<file path="config.mk">
export PLATFORM = asap7
export DESIGN_NAME = game_flow_ctrl
export DESIGN_NICKNAME = d
export VERILOG_FILES = /design/src/rtl/game_pkg.sv /design/src/rtl/btn_edge_detect.sv /design/src/rtl/game_flow_ctrl.sv
export SDC_FILE = /design/constraint.sdc
export NUM_CORES = 1
export LEC_CHECK = 0
export BUFFER_PORTS_ARGS = -buffer_cell BUFx2_ASAP7_75t_R
export CAP_MARGIN = 25
export CORE_ASPECT_RATIO = 0.8
export CORE_MARGIN = 1.5
export CORE_UTILIZATION = 30
export CORNER = BC
export DETAILED_ROUTE_END_ITERATION = 7
export HOLD_SLACK_MARGIN = 6.0
export REMOVE_ABC_BUFFERS = 1
export SETUP_SLACK_MARGIN = 50.0
export SLEW_MARGIN = 5
export SYNTH_ARGS = -nofsm -noshare
export SYNTH_HDL_FRONTEND = slang
export SYNTH_SLANG_ARGS = --single-unit
</file>
<file path="constraint.sdc">
# times in ps, capacitances in fF
create_clock -name clk_game -period 380 [get_ports clk_game]
set_input_delay 0 -clock clk_game [delete_from_list [all_inputs] [get_ports clk_game]]
set_output_delay 0 -clock clk_game [all_outputs]
set_load 3 [all_outputs]
</file>
<file path="src/rtl/game_pkg.sv">
// Shared types and default constants for the game-phase controller.
// Latency: n/a (declarations only).
// Backpressure: n/a.
package game_pkg;

    // Fixed encodings: the renderer decodes these values directly.
    typedef enum logic [2:0] {
        IDLE      = 3'd0,
        COUNTDOWN = 3'd1,
        PLAY      = 3'd2,
        PAUSED    = 3'd3,
        WIN       = 3'd4,
        LOSE      = 3'd5
    } game_state_t;

    localparam int GAME_TICKS_PER_SEC = 60;
    localparam int GAME_COUNTDOWN_SEC = 3;
    localparam int GAME_TIME_LIMIT    = 99;

endpackage

</file>
<file path="src/rtl/btn_edge_detect.sv">
// Rising-edge detector for a debounced, already-synchronous button level.
// Latency: rise is combinational from btn against the previous-cycle level.
// Backpressure: none; one-cycle pulse per press.
//
// Ports: clk_game / reset_n (async, active-low), btn (level in), rise (pulse out).
// prev resets to 1 so a button held through reset release yields no edge.
module btn_edge_detect (
    input  logic clk_game,
    input  logic reset_n,
    input  logic btn,
    output logic rise
);

    logic prev;

    always_ff @(posedge clk_game or negedge reset_n) begin
        if (!reset_n) begin
            prev <= 1'b1;
        end else begin
            prev <= btn;
        end
    end

    assign rise = btn & ~prev;

endmodule

</file>
<file path="src/rtl/game_flow_ctrl.sv">
// Game-phase FSM (idle/countdown/play/pause/win/lose) driving the gameplay timer.
// Latency: inputs sampled at edge k are visible on the registered outputs after edge k.
// Backpressure: none; level inputs, buttons act on rising edges only.
//
// Ports: clk_game, reset_n (async active-low); start_btn, pause_btn, player_dead,
// level_done, seconds_count[7:0] in; timer_enable, timer_reset, phase[2:0],
// countdown_value[3:0], game_over, win out (all registered).
// Optional feature macro GAME_FLOW_PAUSE_EN: adds the PAUSED state and the pause
// edge detector; without it pause_btn is ignored.
module game_flow_ctrl
    import game_pkg::*;
#(
    parameter int TICKS_PER_SEC = GAME_TICKS_PER_SEC,
    parameter int COUNTDOWN_SEC = GAME_COUNTDOWN_SEC,
    parameter int TIME_LIMIT    = GAME_TIME_LIMIT
) (
    input  logic       clk_game,
    input  logic       reset_n,
    input  logic       start_btn,
    input  logic       pause_btn,
    input  logic       player_dead,
    input  logic       level_done,
    input  logic [7:0] seconds_count,
    output logic       timer_enable,
    output logic       timer_reset,
    output logic [2:0] phase,
    output logic [3:0] countdown_value,
    output logic       game_over,
    output logic       win
);

    localparam logic [5:0] TICK_LAST = 6'(TICKS_PER_SEC - 1);
    localparam logic [3:0] CD_INIT   = 4'(COUNTDOWN_SEC);
    localparam logic [7:0] LIMIT     = 8'(TIME_LIMIT);

    game_state_t state_q, state_d;
    logic [5:0]  tick_q, tick_d;
    logic [3:0]  cd_d;
    logic        start_rise;
    logic        pause_rise;

    btn_edge_detect u_start_edge (
        .clk_game (clk_game),
        .reset_n  (reset_n),
        .btn      (start_btn),
        .rise     (start_rise)
    );

`ifdef GAME_FLOW_PAUSE_EN
    btn_edge_detect u_pause_edge (
        .clk_game (clk_game),
        .reset_n  (reset_n),
        .btn      (pause_btn),
        .rise     (pause_rise)
    );
`else
    // Port kept for a uniform interface; the level is deliberately ignored.
    logic unused_pause;
    assign unused_pause = pause_btn;
    assign pause_rise   = 1'b0;
`endif

    // Next-state / counter logic. countdown_value doubles as the seconds-left register.
    always_comb begin
        state_d = state_q;
        tick_d  = tick_q;
        cd_d    = countdown_value;
        case (state_q)
            IDLE: begin
                if (start_rise) begin
                    state_d = COUNTDOWN;
                    tick_d  = '0;
                    cd_d    = CD_INIT;
                end
            end
            COUNTDOWN: begin
                if (tick_q == TICK_LAST) begin
                    tick_d = '0;
                    if (countdown_value > 4'd1) begin
                        cd_d = countdown_value - 4'd1;
                    end else begin
                        state_d = PLAY;
                        cd_d    = '0;
                    end
                end else begin
                    tick_d = tick_q + 6'd1;
                end
            end
            PLAY: begin
                if (player_dead) begin
                    state_d = LOSE;
                end else if (level_done) begin
                    state_d = WIN;
                end else if (seconds_count >= LIMIT) begin
                    state_d = LOSE;
                end else if (pause_rise) begin
                    state_d = PAUSED;
                end
            end
`ifdef GAME_FLOW_PAUSE_EN
            PAUSED: begin
                if (pause_rise) begin
                    state_d = PLAY;
                end
            end
`endif
            WIN, LOSE: begin
                // Restart skips IDLE; the timer keeps its final count until timer_reset.
                if (start_rise) begin
                    state_d = COUNTDOWN;
                    tick_d  = '0;
                    cd_d    = CD_INIT;
                end
            end
            default: begin
                state_d = IDLE;
                tick_d  = '0;
                cd_d    = '0;
            end
        endcase
    end

    // Outputs are decoded from the next state and registered alongside it, so
    // they align with phase without a cycle of lag and never glitch.
    always_ff @(posedge clk_game or negedge reset_n) begin
        if (!reset_n) begin
            state_q         <= IDLE;
            tick_q          <= '0;
            countdown_value <= '0;
            timer_enable    <= 1'b0;
            timer_reset     <= 1'b0;
            game_over       <= 1'b0;
            win             <= 1'b0;
        end else begin
            state_q         <= state_d;
            tick_q          <= tick_d;
            countdown_value <= cd_d;
            timer_enable    <= (state_d == PLAY);
            timer_reset     <= (state_d == COUNTDOWN) && (state_q != COUNTDOWN);
            game_over       <= (state_d == WIN) || (state_d == LOSE);
            win             <= (state_d == WIN);
        end
    end

    assign phase = state_q;

endmodule
</file>
Word level (Yosys, flattened, before mapping). Index checks and enable logic that the tools add are counted.

$lt $le $gt $ge: 2. $add $sub $neg: 2. Equality and inequality tests: 12. Reduce and logical (&&, ||, !) cells: 6. Bitwise gates (word level): 3. Multiplexer cells: 14.

Operator list (number): 3-bit 2-to-1 mux (6); 6-bit case mux with 3 select lines (1); 3-bit == test, second input constant (4); 4-bit 2-to-1 mux (3); 6-bit 2-to-1 mux (2); 4-bit case mux with 3 select lines (1); 3-bit case mux with 3 select lines (1); 8-bit by 7-bit >= comparator with 1-bit output, second input constant (1); 6-bit by 1-bit adder with 6-bit output, second input constant (1); 3-bit by 1-bit == test with 1-bit output, second input constant (2); 3-bit by 2-bit == test with 1-bit output, second input constant (2); 6-bit == test, second input constant (1); 4-bit by 1-bit > comparator with 1-bit output, second input constant (1); 4-bit by 1-bit subtractor with 4-bit output, second input constant (1); 3-bit zero test (1); 3-bit by 1-bit != test with 1-bit output, second input constant (1); 3-bit AND reduction (1); 3-bit OR reduction (1); 2-bit by 1-bit != test with 1-bit output, second input constant (1); 2-bit != test, second input constant (1); 1-bit inverter (2); 2-bit AND reduction (1); 1-bit bitwise AND (1); 1-bit logical AND (1); 1-bit logical OR (1).

Output and inout port bits: 11. Bits in registers: 18.

Logic depth before layout (Yosys ltp). Gate-level depths: netlist (run 1).

Depth after elaboration: 7. Gate-level depth with buffers: 6. Depth with buffers taken out: 5.

Modules after synthesis. Synthesis (run 1) repeated with hierarchy kept, for this count alone.

Cells, all modules: 100. Area, all modules: 13.618 um2.

Modules (own cells, without submodules): game_flow_ctrl (area each 13.049 um2, times used 1, cells an instance 97); btn_edge_detect (area each 0.569 um2, times used 1, cells an instance 3).

Worst setup path after synthesis (run 1). Ideal clock, no wire load.

Kind: register -> register. Start point: reg state_q[0], in the netlist phase[0]. End point: reg tick_q[5]. Required time: 365.4 ps. Arrival: 175.4 ps. Period minus slack after synthesis: 190.0 ps. Library setup time: 14.6 ps. Cell stages (with the launch flop): 6. Setup slack: 190.0 ps. Cell sequence: DFFASRHQNx1 -> INVx2 -> AOI211x1 -> OR5x1 -> XOR2x2 -> AND2x2.

Cells in the longest elaborated chain, start to end: 4. Elaborated cells on any way between the ends: 10.

Ends and longest elaborated chain: from (decl) (line game_flow_ctrl.sv:36) `game_state_t state_q, state_d;`; from (signal assigned) (line game_flow_ctrl.sv:135) `state_q <= state_d;`; 3-bit == test or 3-bit zero test (tied branches) (line game_flow_ctrl.sv:68) `case (state_q)`; 3-bit OR reduction (no source line); 2-bit by 1-bit != test with 1-bit output (no source line); 2-bit AND reduction (no source line); to (signal assigned) (line game_flow_ctrl.sv:136) `tick_q <= tick_d;`; to (decl) (line game_flow_ctrl.sv:37) `logic [5:0] tick_q, tick_d;`.

Parallel ways exist; a longest one is shown, timed or not. A chain may end at the register's enable or synchronous reset.

==> results of run 1 <==
## layout by cell type, fill, tap and decap left out, drive strengths merged
cell type   n
AOI211      1
AND2        7
AO32        2
XOR2        2
AND3        8
AND4        1
TIEHI      16
DFFASRHQN  16
AOI21       1
OA21        5
NOR2        2
AOI221      1
NAND2       3
AO21        6
OR2         3
OR5         2
OR4         2
OAI21       1
AO221       2
BUF        39
INV        16
OA211       2
AO22        2
OR3         3
## power groups by stage
| stage | combinational, mW | clock [mW] | sequential (mW) |
|---|---|---|---|
| 2_1_floorplan | 0.0792 | 0 | 0.0917 |
| 3_3_place_gp | 0.0943 | 0 | 0.0931 |
| 3_5_place_dp | 0.0956 | 0 | 0.0935 |
| 4_1_cts | 0.0984 | 0.0431 | 0.0919 |
| 5_1_grt | 0.103 | 0.0454 | 0.0929 |
| 6_report | 0.0980 | 0.0424 | 0.0918 |
## per-stage QoR
step | cell area (um^2) | util (%) | hold slack, ps | setup slack (ps) | std cells
after CTS | 17.51 | 41.74 | 9.317 | 168.8 | 185
final | 17.51 | 41.74 | 9.886 | 168.4 | 185
after global placement | 16.24 | 38.72 | 3.111 | 173.9 | 169
after global routing | 17.51 | 41.74 | 8.973 | 163.8 | 185
after detailed placement | 16.24 | 38.72 | 3.260 | 173.9 | 169
after floorplan | 13.34 | - | -25.79 | 185.5 | 104
## state kept, by name, indices dropped and copies added, names as in the netlist
register and flops:
tick_q 6, countdown_value 4, phase 2, game_over 1, timer_reset 1, u_start_edge.prev 1, win 1
## layer usage
metal	vias to the layer above	track usage, %
M7	-	0
M6	0	0
M5	0	1.565
M4	20	1.712
M3	47	6.250
M2	532	7.407
M1	402	-
## critical path, cell delays in order, from the launching register on
cell and delay [ps]:
DFFASRHQNx1_ASAP7_75t_R 64, AOI211x1_ASAP7_75t_R 51, OR4x2_ASAP7_75t_R 41, XOR2x2_ASAP7_75t_R 25, AND2x2_ASAP7_75t_R 14
## worst paths after layout
kind / start / end / slack, ps / cells past startpoint
min in group asynchronous: reset_n / phase[0]$_DFF_PN0_ / 16 / 5
min: level_done / game_over$_DFF_PN0_ / 10 / 4
min reg2reg: countdown_value[3]$_DFFE_PN0P_ / countdown_value[3]$_DFFE_PN0P_ / 48 / 2
max: game_over$_DFF_PN0_ / tick_q[4]$_DFFE_PN0P_ / 168 / 4
max in group asynchronous: reset_n / u_start_edge.prev$_DFF_PN1_ / 333 / 5
max reg2reg: game_over$_DFF_PN0_ / tick_q[4]$_DFFE_PN0P_ / 168 / 4
## what timing repair did
| item | in CTS | in global routing |
|---|---|---|
| hold endpoints to repair | 22 | 0 |
| hold buffers | 12 | 0 |
| resized for setup | 0 | 0 |
| setup buffers | 0 | 0 |
## logic make-up after synthesis
group,count (synthesis)
compound gates,23
xor+xnor,2
simple gates,31
flops,16
other cells,1
buf+inv,22
## final cells by class
| cell class | count | area [um^2] |
|---|---|---|
| multi-input combinational | 56 | 5.861 |
| clock buffer | 4 | 0.3937 |
| fill | 225 | 24.44 |
| sequential | 16 | 6.065 |
| timing repair buffer | 35 | 2.552 |
| inverter | 16 | 0.7144 |
| tap | 42 | 1.225 |
| tie | 16 | 0.6998 |
==> results.json, run 1 <==
{
  "post-route-drc-count": 0,
  "power.clock.fraction_pct": 18.2,
  "boundaryPins": 25,
  "cp-end-kind": "register",
  "share_seq_of_total_power_pct": 39.5,
  "rows": 21,
  "post-synth-top-count-cell": "DFFASRHQNx1_ASAP7_75t_R",
  "timing.final.crit_share_pct": 55.68,
  "ys_top_cells_by_count": "16 x DFFASRHQNx1_ASAP7_75t_R, 15 x INVx1_ASAP7_75t_R, 8 x AND3x1_ASAP7_75t_R, 7 x AND2x2_ASAP7_75t_R",
  "p_per_area_nw_per_um2": 13260,
  "finish.net_count": 158,
  "vias_in_the_first_global_route": 958,
  "synth_compound_area_share_pct": 20.42,
  "dr.pass1.iters": 2,
  "leakage_nw": 8.640,
  "timing_max_transition_violations_final": 0,
  "post-layout-total-power_uw": 232.2,
  "dp.final_hpwl_um": 201,
  "ant_nets": 0,
  "dr_wl_m4_um": 16,
  "die-area_um2": 93.07,
  "layout-area-overhead-vs-synth_pct": 32.57,
  "avgViaCountPerCell": 5.411,
  "start_util_pct": 31.49,
  "slew_worst_pin_ps": 77.28,
  "combPwrFrac_pct": 42.2,
  "critical_path_peak_fanout": 8,
  "timing.setup.critical_path_class": "reg2reg",
  "core_area_um2": 41.95,
  "synth-adder-area-share_pct": 0,
  "gp_congestion": 0.5018,
  "synth_comb_area_leader": "simple AND/OR/NAND/NOR gates",
  "setup_skew_after_layout_ps": 3.028,
  "cellInternalPower_uw": 150.5,
  "cp.arrival_ps": 230,
  "ys_types": 31,
  "yosysWarningCount": 1,
  "worst_setup_hold_path_clk_slew_ps": 21,
  "ctsRootBufferMaster": "BUFx2_ASAP7_75t_R",
  "synthCells": 95,
  "timing.max_slew.rel_slack_pct": 75.85,
  "m2Wirelength_um": 100,
  "num_vias": 1001,
  "grt_first_pass_wirelength_um": 411,
  "global_route.usage.total_pct": 3.434,
  "cts_made_buffers": 3,
  "run_status": "complete, no violations",
  "cts_max_level": 1,
  "sw_frac_of_total_pct": 35.16,
  "top_layer_used": "M5",
  "final.min_clock_period_ps": 211.6,
  "grt_setup_unrepaired": "false",
  "io_buffers": 23,
  "postSynthAreaPerCell_um2": 0.1390,
  "worst_vdd_rail_ir_drop_uv": 3197,
  "cap_violations": 0,
  "dieWidth_um": 10.42,
  "achievable-frequency_mhz": 4726,
  "clk_latency_ps": 32,
  "setup_violations": 0,
  "category_of_the_worst_setup_path_launch_point": "register",
  "antenna_cell_count": 0,
  "clk_path_buf_depth": 2,
  "largest_net_degree_at_the_start_of_global_routing": 17,
  "synthTopCellsByArea": "DFFASRHQNx1_ASAP7_75t_R 46%, AND3x1_ASAP7_75t_R 5.3%, INVx1_ASAP7_75t_R 5.0%",
  "synth.top_cell.area_share_pct": 45.92,
  "grt_overflow_total": 0,
  "m3_length_um": 113,
  "dominant_cell_type_by_area_after_synthesis": "DFFASRHQNx1_ASAP7_75t_R",
  "switching_power_uw": 81.65,
  "routedWlPerCell_um": 1.378,
  "min_path_type": "in2reg",
  "clkSinkCount": 16,
  "post_synth_instance_area_um2": 13.21,
  "final.setup.tns_ps": 0,
  "synth_simple_gate_area_share_pct": 21.52,
  "critPathRequiredTime_ps": 399,
  "async_flop_share_pct": 100.0,
  "die-height_um": 8.934,
  "cts_tree": "built",
  "postSynthRegisterBits": 16,
  "detail_route.wirelength_um": 255,
  "drt_first_iter_violations": 14,
  "timing_hold_violations_final": 0,
  "synth_xor_xnor_area_share_pct": 2.428,
  "drive_gt1_share_pct": 44.06,
  "synth.yosys.seq_area_share_pct": 45.92,
  "synth_top_flop_cell": "DFFASRHQNx1_ASAP7_75t_R"
}
Power figures use the tool's default switching activity.
==> run 2, diff against run 1 <==
==> constraint.sdc (replaced) <==
# times in ps, capacitances in fF
create_clock -name clk_game -period 220 [get_ports clk_game]
set_input_delay 0 -clock clk_game [delete_from_list [all_inputs] [get_ports clk_game]]
set_output_delay 0 -clock clk_game [all_outputs]
set_load 3 [all_outputs]
==> results.json, run 2 (synthesis results as in run 1) <==
{
  "clk_latency_ps": 33,
  "final_cell_area_um2": 18.69,
  "final.setup.tns_ps": 0,
  "slew_worst_pin_ps": 55.23,
  "cap_violations": 0,
  "clkSinkCount": 16,
  "achievable-frequency_mhz": 5560,
  "die-area_um2": 93.07,
  "cts_tree": "built",
  "worst_vdd_rail_ir_drop_uv": 6330,
  "dr.pass1.iters": 2,
  "worst_setup_hold_path_clk_slew_ps": 22,
  "timing.setup.critical_path_class": "reg2reg",
  "antenna_cell_count": 0,
  "layout_commonest_cell": "BUFx2_ASAP7_75t_R",
  "setup_violations": 0,
  "use_m4_pct": 1.626,
  "cp.arrival_ps": 199,
  "detail_route.wirelength_um": 287,
  "timing.max_slew.rel_slack_pct": 82.74,
  "worst_path_setup_slack_after_routing_ps": 40.15,
  "ctsRootBufferMaster": "BUFx2_ASAP7_75t_R",
  "reg2regPathDepth": 5,
  "grt_first_pass_wirelength_um": 466,
  "grt_setup_unrepaired": "true",
  "final_cell_mix": "38 x BUFx2_ASAP7_75t_R, 16 x DFFASRHQNx1_ASAP7_75t_R, 16 x TIEHIx1_ASAP7_75t_R, 15 x INVx1_ASAP7_75t_R, 12 x BUFx3_ASAP7_75t_R",
  "leakage_nw": 10.09,
  "run_status": "complete, no violations",
  "worstHoldEndpoint": "phase[0]$_DFF_PN0_",
  "dp.final_hpwl_um": 209.9,
  "regMostFlops": "tick_q",
  "drt_first_iter_violations": 23,
  "num_vias": 1091,
  "cts_max_level": 1,
  "avgViaCountPerCell": 5.510,
  "global_route.usage.total_pct": 3.906,
  "pre_cts_slack_ps": 24.02,
  "gp_congestion": 0.4997,
  "multi_input_area_um2": 5.876,
  "layout_fillers": 232,
  "largest_net_degree_at_the_start_of_global_routing": 17,
  "layout-area-overhead-vs-synth_pct": 41.51,
  "placedInstanceArea_um2": 16.42,
  "clk_path_buf_depth": 2,
  "ant_nets": 0,
  "core_area_um2": 41.95,
  "min_path_type": "in2reg",
  "cts_made_buffers": 3,
  "timing_max_transition_violations_final": 0,
  "gr_m2_demand_resource_pct": 8.130,
  "source_of_the_worst_hold_timing_path": "player_dead",
  "drive_gt1_share_pct": 49.36,
  "rrSetupSlack_ps": 40,
  "crit-reg2reg-capture": "tick_q[4]$_DFFE_PN0P_",
  "r2r_start": "phase[0]$_DFF_PN0_",
  "setup_skew_after_layout_ps": 3.256,
  "final.min_clock_period_ps": 179.8,
  "post-route-drc-count": 0,
  "p_per_area_nw_per_um2": 23420,
  "grt_use_m3_pct": 7.650,
  "io_buffers": 23,
  "largest_register_ff_count": 6,
  "post-layout-total-power_uw": 437.7,
  "finish.net_count": 171,
  "dieWidth_um": 10.42,
  "routedWlPerCell_um": 1.449,
  "timing_hold_violations_final": 0,
  "worst_hold_path.num_cells": 5,
  "start_util_pct": 31.49,
  "hold_slack_ps": 9.777,
  "critical_path_peak_fanout": 5,
  "globalRoute.busiestLayer": "M2",
  "sequential_cell_area_um2": 6.065,
  "timing.final.crit_share_pct": 81.75,
  "critPathRequiredTime_ps": 239,
  "boundaryPins": 25,
  "rows": 21,
  "category_of_the_worst_setup_path_launch_point": "register",
  "die-height_um": 8.934,
  "grt_overflow_total": 0,
  "vias_in_the_first_global_route": 1051,
  "cp-end-kind": "register"
}
==> run 2: changes by cell type in the layout (fill, tap and decap cells not counted), sizes merged <==
cell  delta
BUF     +13
==> run 2: worst max-delay path by stage <==
| stage | from | end | slack [ps] | cells past startpoint |
|---|---|---|---|---|
| 2_1_floorplan | game_over$_DFF_PN0_ | tick_q[5]$_DFFE_PN0P_ | 25 | 4 |
| 3_3_place_gp | phase[0]$_DFF_PN0_ | tick_q[5]$_DFFE_PN0P_ | 26 | 5 |
| 3_5_place_dp | phase[0]$_DFF_PN0_ | tick_q[4]$_DFFE_PN0P_ | 24 | 5 |
| 4_1_cts | phase[0]$_DFF_PN0_ | tick_q[4]$_DFFE_PN0P_ | 39 | 5 |
| 5_1_grt | phase[0]$_DFF_PN0_ | tick_q[4]$_DFFE_PN0P_ | 36 | 5 |
| 6_report | phase[0]$_DFF_PN0_ | tick_q[4]$_DFFE_PN0P_ | 40 | 5 |
==> run 2: cell type report <==
class                           count  area share [%]
Clock buffer                        4           2.106
Tap cell                           42           6.552
Tie cell                           16           3.744
Multi-Input combinational cell     56           31.44
Sequential cell                    16           32.45
Timing Repair Buffer               48           19.89
Inverter                           16           3.822
==> run 2: through the flow <==
step | cells | util [%]
2_1_floorplan | 104 | -
3_3_place_gp | 171 | 39.14
3_5_place_dp | 171 | 39.14
4_1_cts | 193 | 43.45
5_1_grt | 198 | 44.56
6_report | 198 | 44.56
==> run 2: repair_timing <==
action                     in CTS  in global routing
resized for setup               1                  1
hold buffers                   12                  0
hold endpoints to repair       22                  0
setup endpoints to repair      10                  8
gates cloned                    0                  0
setup buffers                   6                  5
pin swaps                       5                  1
==> run 2: report_power, final <==
group	leakage (nW)	internal (mW)	total (mW)	switching, mW
combinational	8.02	0.118	0.211	0.0928
sequential	1.78	0.130	0.153	0.0224
clock	0.283	0.0388	0.0742	0.0354
total	10.1	0.287	0.438	0.151
==> run 2: worst max-delay path, stage by stage (launching register included) <==
cell	delay [ps]
DFFASRHQNx1_ASAP7_75t_R	48
INVx2_ASAP7_75t_R	14
AOI211x1_ASAP7_75t_R	26
OR4x2_ASAP7_75t_R	38
XOR2x2_ASAP7_75t_R	25
AND2x2_ASAP7_75t_R	14
==> run 2: metal layers <==
layer,part of all wire (%),wire [um],vias to the layer above
M7,0,0,-
M6,0,0,0
M5,8.4,24,0
M4,5.2,15,24
M3,46,131,49
M2,40,115,590
M1,-,-,428
==> run 3, diff against run 2 <==
==> constraint.sdc (replaced) <==
# times in ps, capacitances in fF
create_clock -name clk_game -period 185 [get_ports clk_game]
set_input_delay 0 -clock clk_game [delete_from_list [all_inputs] [get_ports clk_game]]
set_output_delay 0 -clock clk_game [all_outputs]
set_load 3 [all_outputs]
==> results.json, run 3 (synthesis results as in run 1) <==
{
  "run_status": "complete, no violations",
  "layout-area-overhead-vs-synth_pct": 52.54,
  "die-height_um": 8.934,
  "finish.net_count": 181,
  "io_buffers": 23,
  "worst_setup_hold_path_clk_slew_ps": 19,
  "final_cell_mix": "33 x BUFx2_ASAP7_75t_R, 18 x BUFx3_ASAP7_75t_R, 16 x DFFASRHQNx1_ASAP7_75t_R, 16 x TIEHIx1_ASAP7_75t_R, 13 x INVx1_ASAP7_75t_R",
  "antenna_cell_count": 0,
  "setup_skew_after_layout_ps": 1.891,
  "vias_in_the_first_global_route": 1050,
  "routedWlPerCell_um": 1.324,
  "timing.setup.critical_path_class": "reg2reg",
  "start_util_pct": 31.49,
  "grt_overflow_total": 0,
  "final-instance-count-excl-fill": 207,
  "detail_route.wirelength_um": 274,
  "crit-reg2reg-capture": "countdown_value[1]$_DFFE_PN0P_",
  "setup_violations": 0,
  "rows": 21,
  "boundaryPins": 25,
  "share_seq_of_total_power_pct": 34.9,
  "timing.max_slew.rel_slack_pct": 83.50,
  "num_vias": 1135,
  "layout_commonest_cell": "BUFx2_ASAP7_75t_R",
  "regMostFlops": "tick_q",
  "timing.final.crit_share_pct": 95.84,
  "drive_gt1_share_pct": 53.94,
  "drt_first_iter_violations": 17,
  "cap_violations": 0,
  "cts_tree": "built",
  "ctsRootBufferMaster": "BUFx2_ASAP7_75t_R",
  "power.clock.fraction_pct": 11.5,
  "leakage_nw": 12.49,
  "cellInternalPower_uw": 341.0,
  "clk_path_buf_depth": 2,
  "p_per_area_nw_per_um2": 25950,
  "grt_first_pass_wirelength_um": 442,
  "cts_made_buffers": 3,
  "grt_setup_unrepaired": "true",
  "dr.pass1.iters": 2,
  "r2r_start": "phase[1]$_DFF_PN0_",
  "largest_register_ff_count": 6,
  "achievable-frequency_mhz": 5640,
  "category_of_the_worst_setup_path_launch_point": "register",
  "core_area_um2": 41.95,
  "critPathRequiredTime_ps": 204,
  "final_cell_area_um2": 20.15,
  "min_path_type": "in2async",
  "cp.arrival_ps": 196,
  "combPwrFrac_pct": 53.6,
  "timing_max_transition_violations_final": 0,
  "die-area_um2": 93.07,
  "rrSetupSlack_ps": 8,
  "worst_path_setup_slack_after_routing_ps": 7.703,
  "multi_input_area_um2": 6.036,
  "dp.final_hpwl_um": 220.1,
  "ant_nets": 0,
  "cts_max_level": 1,
  "placedCellCount": 179,
  "reg2regPathDepth": 6,
  "clk_latency_ps": 31,
  "placedInstanceArea_um2": 17.12,
  "global_route.usage.total_pct": 3.654,
  "post-layout-total-power_uw": 522.8,
  "sw_frac_of_total_pct": 34.76,
  "worst_vdd_rail_ir_drop_uv": 5972,
  "final.min_clock_period_ps": 177.3,
  "gp_congestion": 0.5252,
  "switching_power_uw": 181.7,
  "cp-end-kind": "register",
  "sequential_cell_area_um2": 6.065,
  "layout_fillers": 209,
  "slew_worst_pin_ps": 52.80,
  "post-route-drc-count": 0,
  "avgViaCountPerCell": 5.483,
  "clkSinkCount": 16,
  "timing_hold_violations_final": 0,
  "critical_path_peak_fanout": 6,
  "dieWidth_um": 10.42,
  "largest_net_degree_at_the_start_of_global_routing": 17,
  "pre_cts_slack_ps": 0.08903
}
==> run 3: critical path: stages (launching register included) <==
cell and delay, ps:
DFFASRHQNx1_ASAP7_75t_R 49, AND3x1_ASAP7_75t_R 21, AOI211x1_ASAP7_75t_R 17, BUFx3_ASAP7_75t_R 23, AOI21x1_ASAP7_75t_R 12, AND4x1_ASAP7_75t_R 26
AO221x1_ASAP7_75t_R 16
==> run 3: power groups by stage <==
stage | Combinational, mW | Sequential (mW) | Clock (mW)
2_1_floorplan | 0.163 | 0.188 | 0
3_3_place_gp | 0.227 | 0.185 | 0
3_5_place_dp | 0.231 | 0.186 | 0
4_1_cts | 0.269 | 0.182 | 0.0616
5_1_grt | 0.291 | 0.184 | 0.0657
6_report | 0.280 | 0.182 | 0.0601
==> run 3: per-layer routing <==
| metal | global-route usage [%] | vias up | routed length, um |
|---|---|---|---|
| M3 | 7.070 | 63 | 127 |
| M6 | 0 | 0 | 0 |
| M7 | 0 | - | 0 |
| M1 | - | 447 | - |
| M5 | 1.289 | 0 | 19 |
| M4 | 1.883 | 20 | 24 |
| M2 | 7.666 | 605 | 102 |
==> run 3: through the flow <==
step	hold slack (ps)	TNS, ps	utilization, %
4_1_cts	6.311	0	46.82
6_report	6.279	0	48.04
3_3_place_gp	3.696	0	40.81
5_1_grt	6.864	0	48.04
3_5_place_dp	3.481	0	40.81
2_1_floorplan	-25.79	-18.75	-
==> run 3: cell type report <==
class	instances	area share, %
tie	16	3.473
sequential	16	30.10
multi-input combinational	56	29.96
inverter	16	3.690
clock buffer	3	1.085
tap	42	6.078
timing repair buffer	58	25.61
==> run 3: worst max-delay path by stage <==
stage | startpoint | end | slack [ps] | cells past startpoint
global placement | game_over$_DFF_PN0_ | tick_q[5]$_DFFE_PN0P_ | 4 | 4
floorplan | game_over$_DFF_PN0_ | tick_q[5]$_DFFE_PN0P_ | -10 | 4
CTS | phase[1]$_DFF_PN0_ | tick_q[4]$_DFFE_PN0P_ | 7 | 5
finish | phase[1]$_DFF_PN0_ | countdown_value[1]$_DFFE_PN0P_ | 8 | 6
global route | phase[1]$_DFF_PN0_ | countdown_value[1]$_DFFE_PN0P_ | 4 | 6
detailed placement | game_over$_DFF_PN0_ | tick_q[4]$_DFFE_PN0P_ | 0.09 | 4
==> run 3: repair_timing <==
action,in CTS,in global routing
pin swaps,13,4
setup buffers,11,3
hold endpoints to repair,21,0
setup endpoints to repair,16,18
resized for setup,14,8
hold buffers,11,0
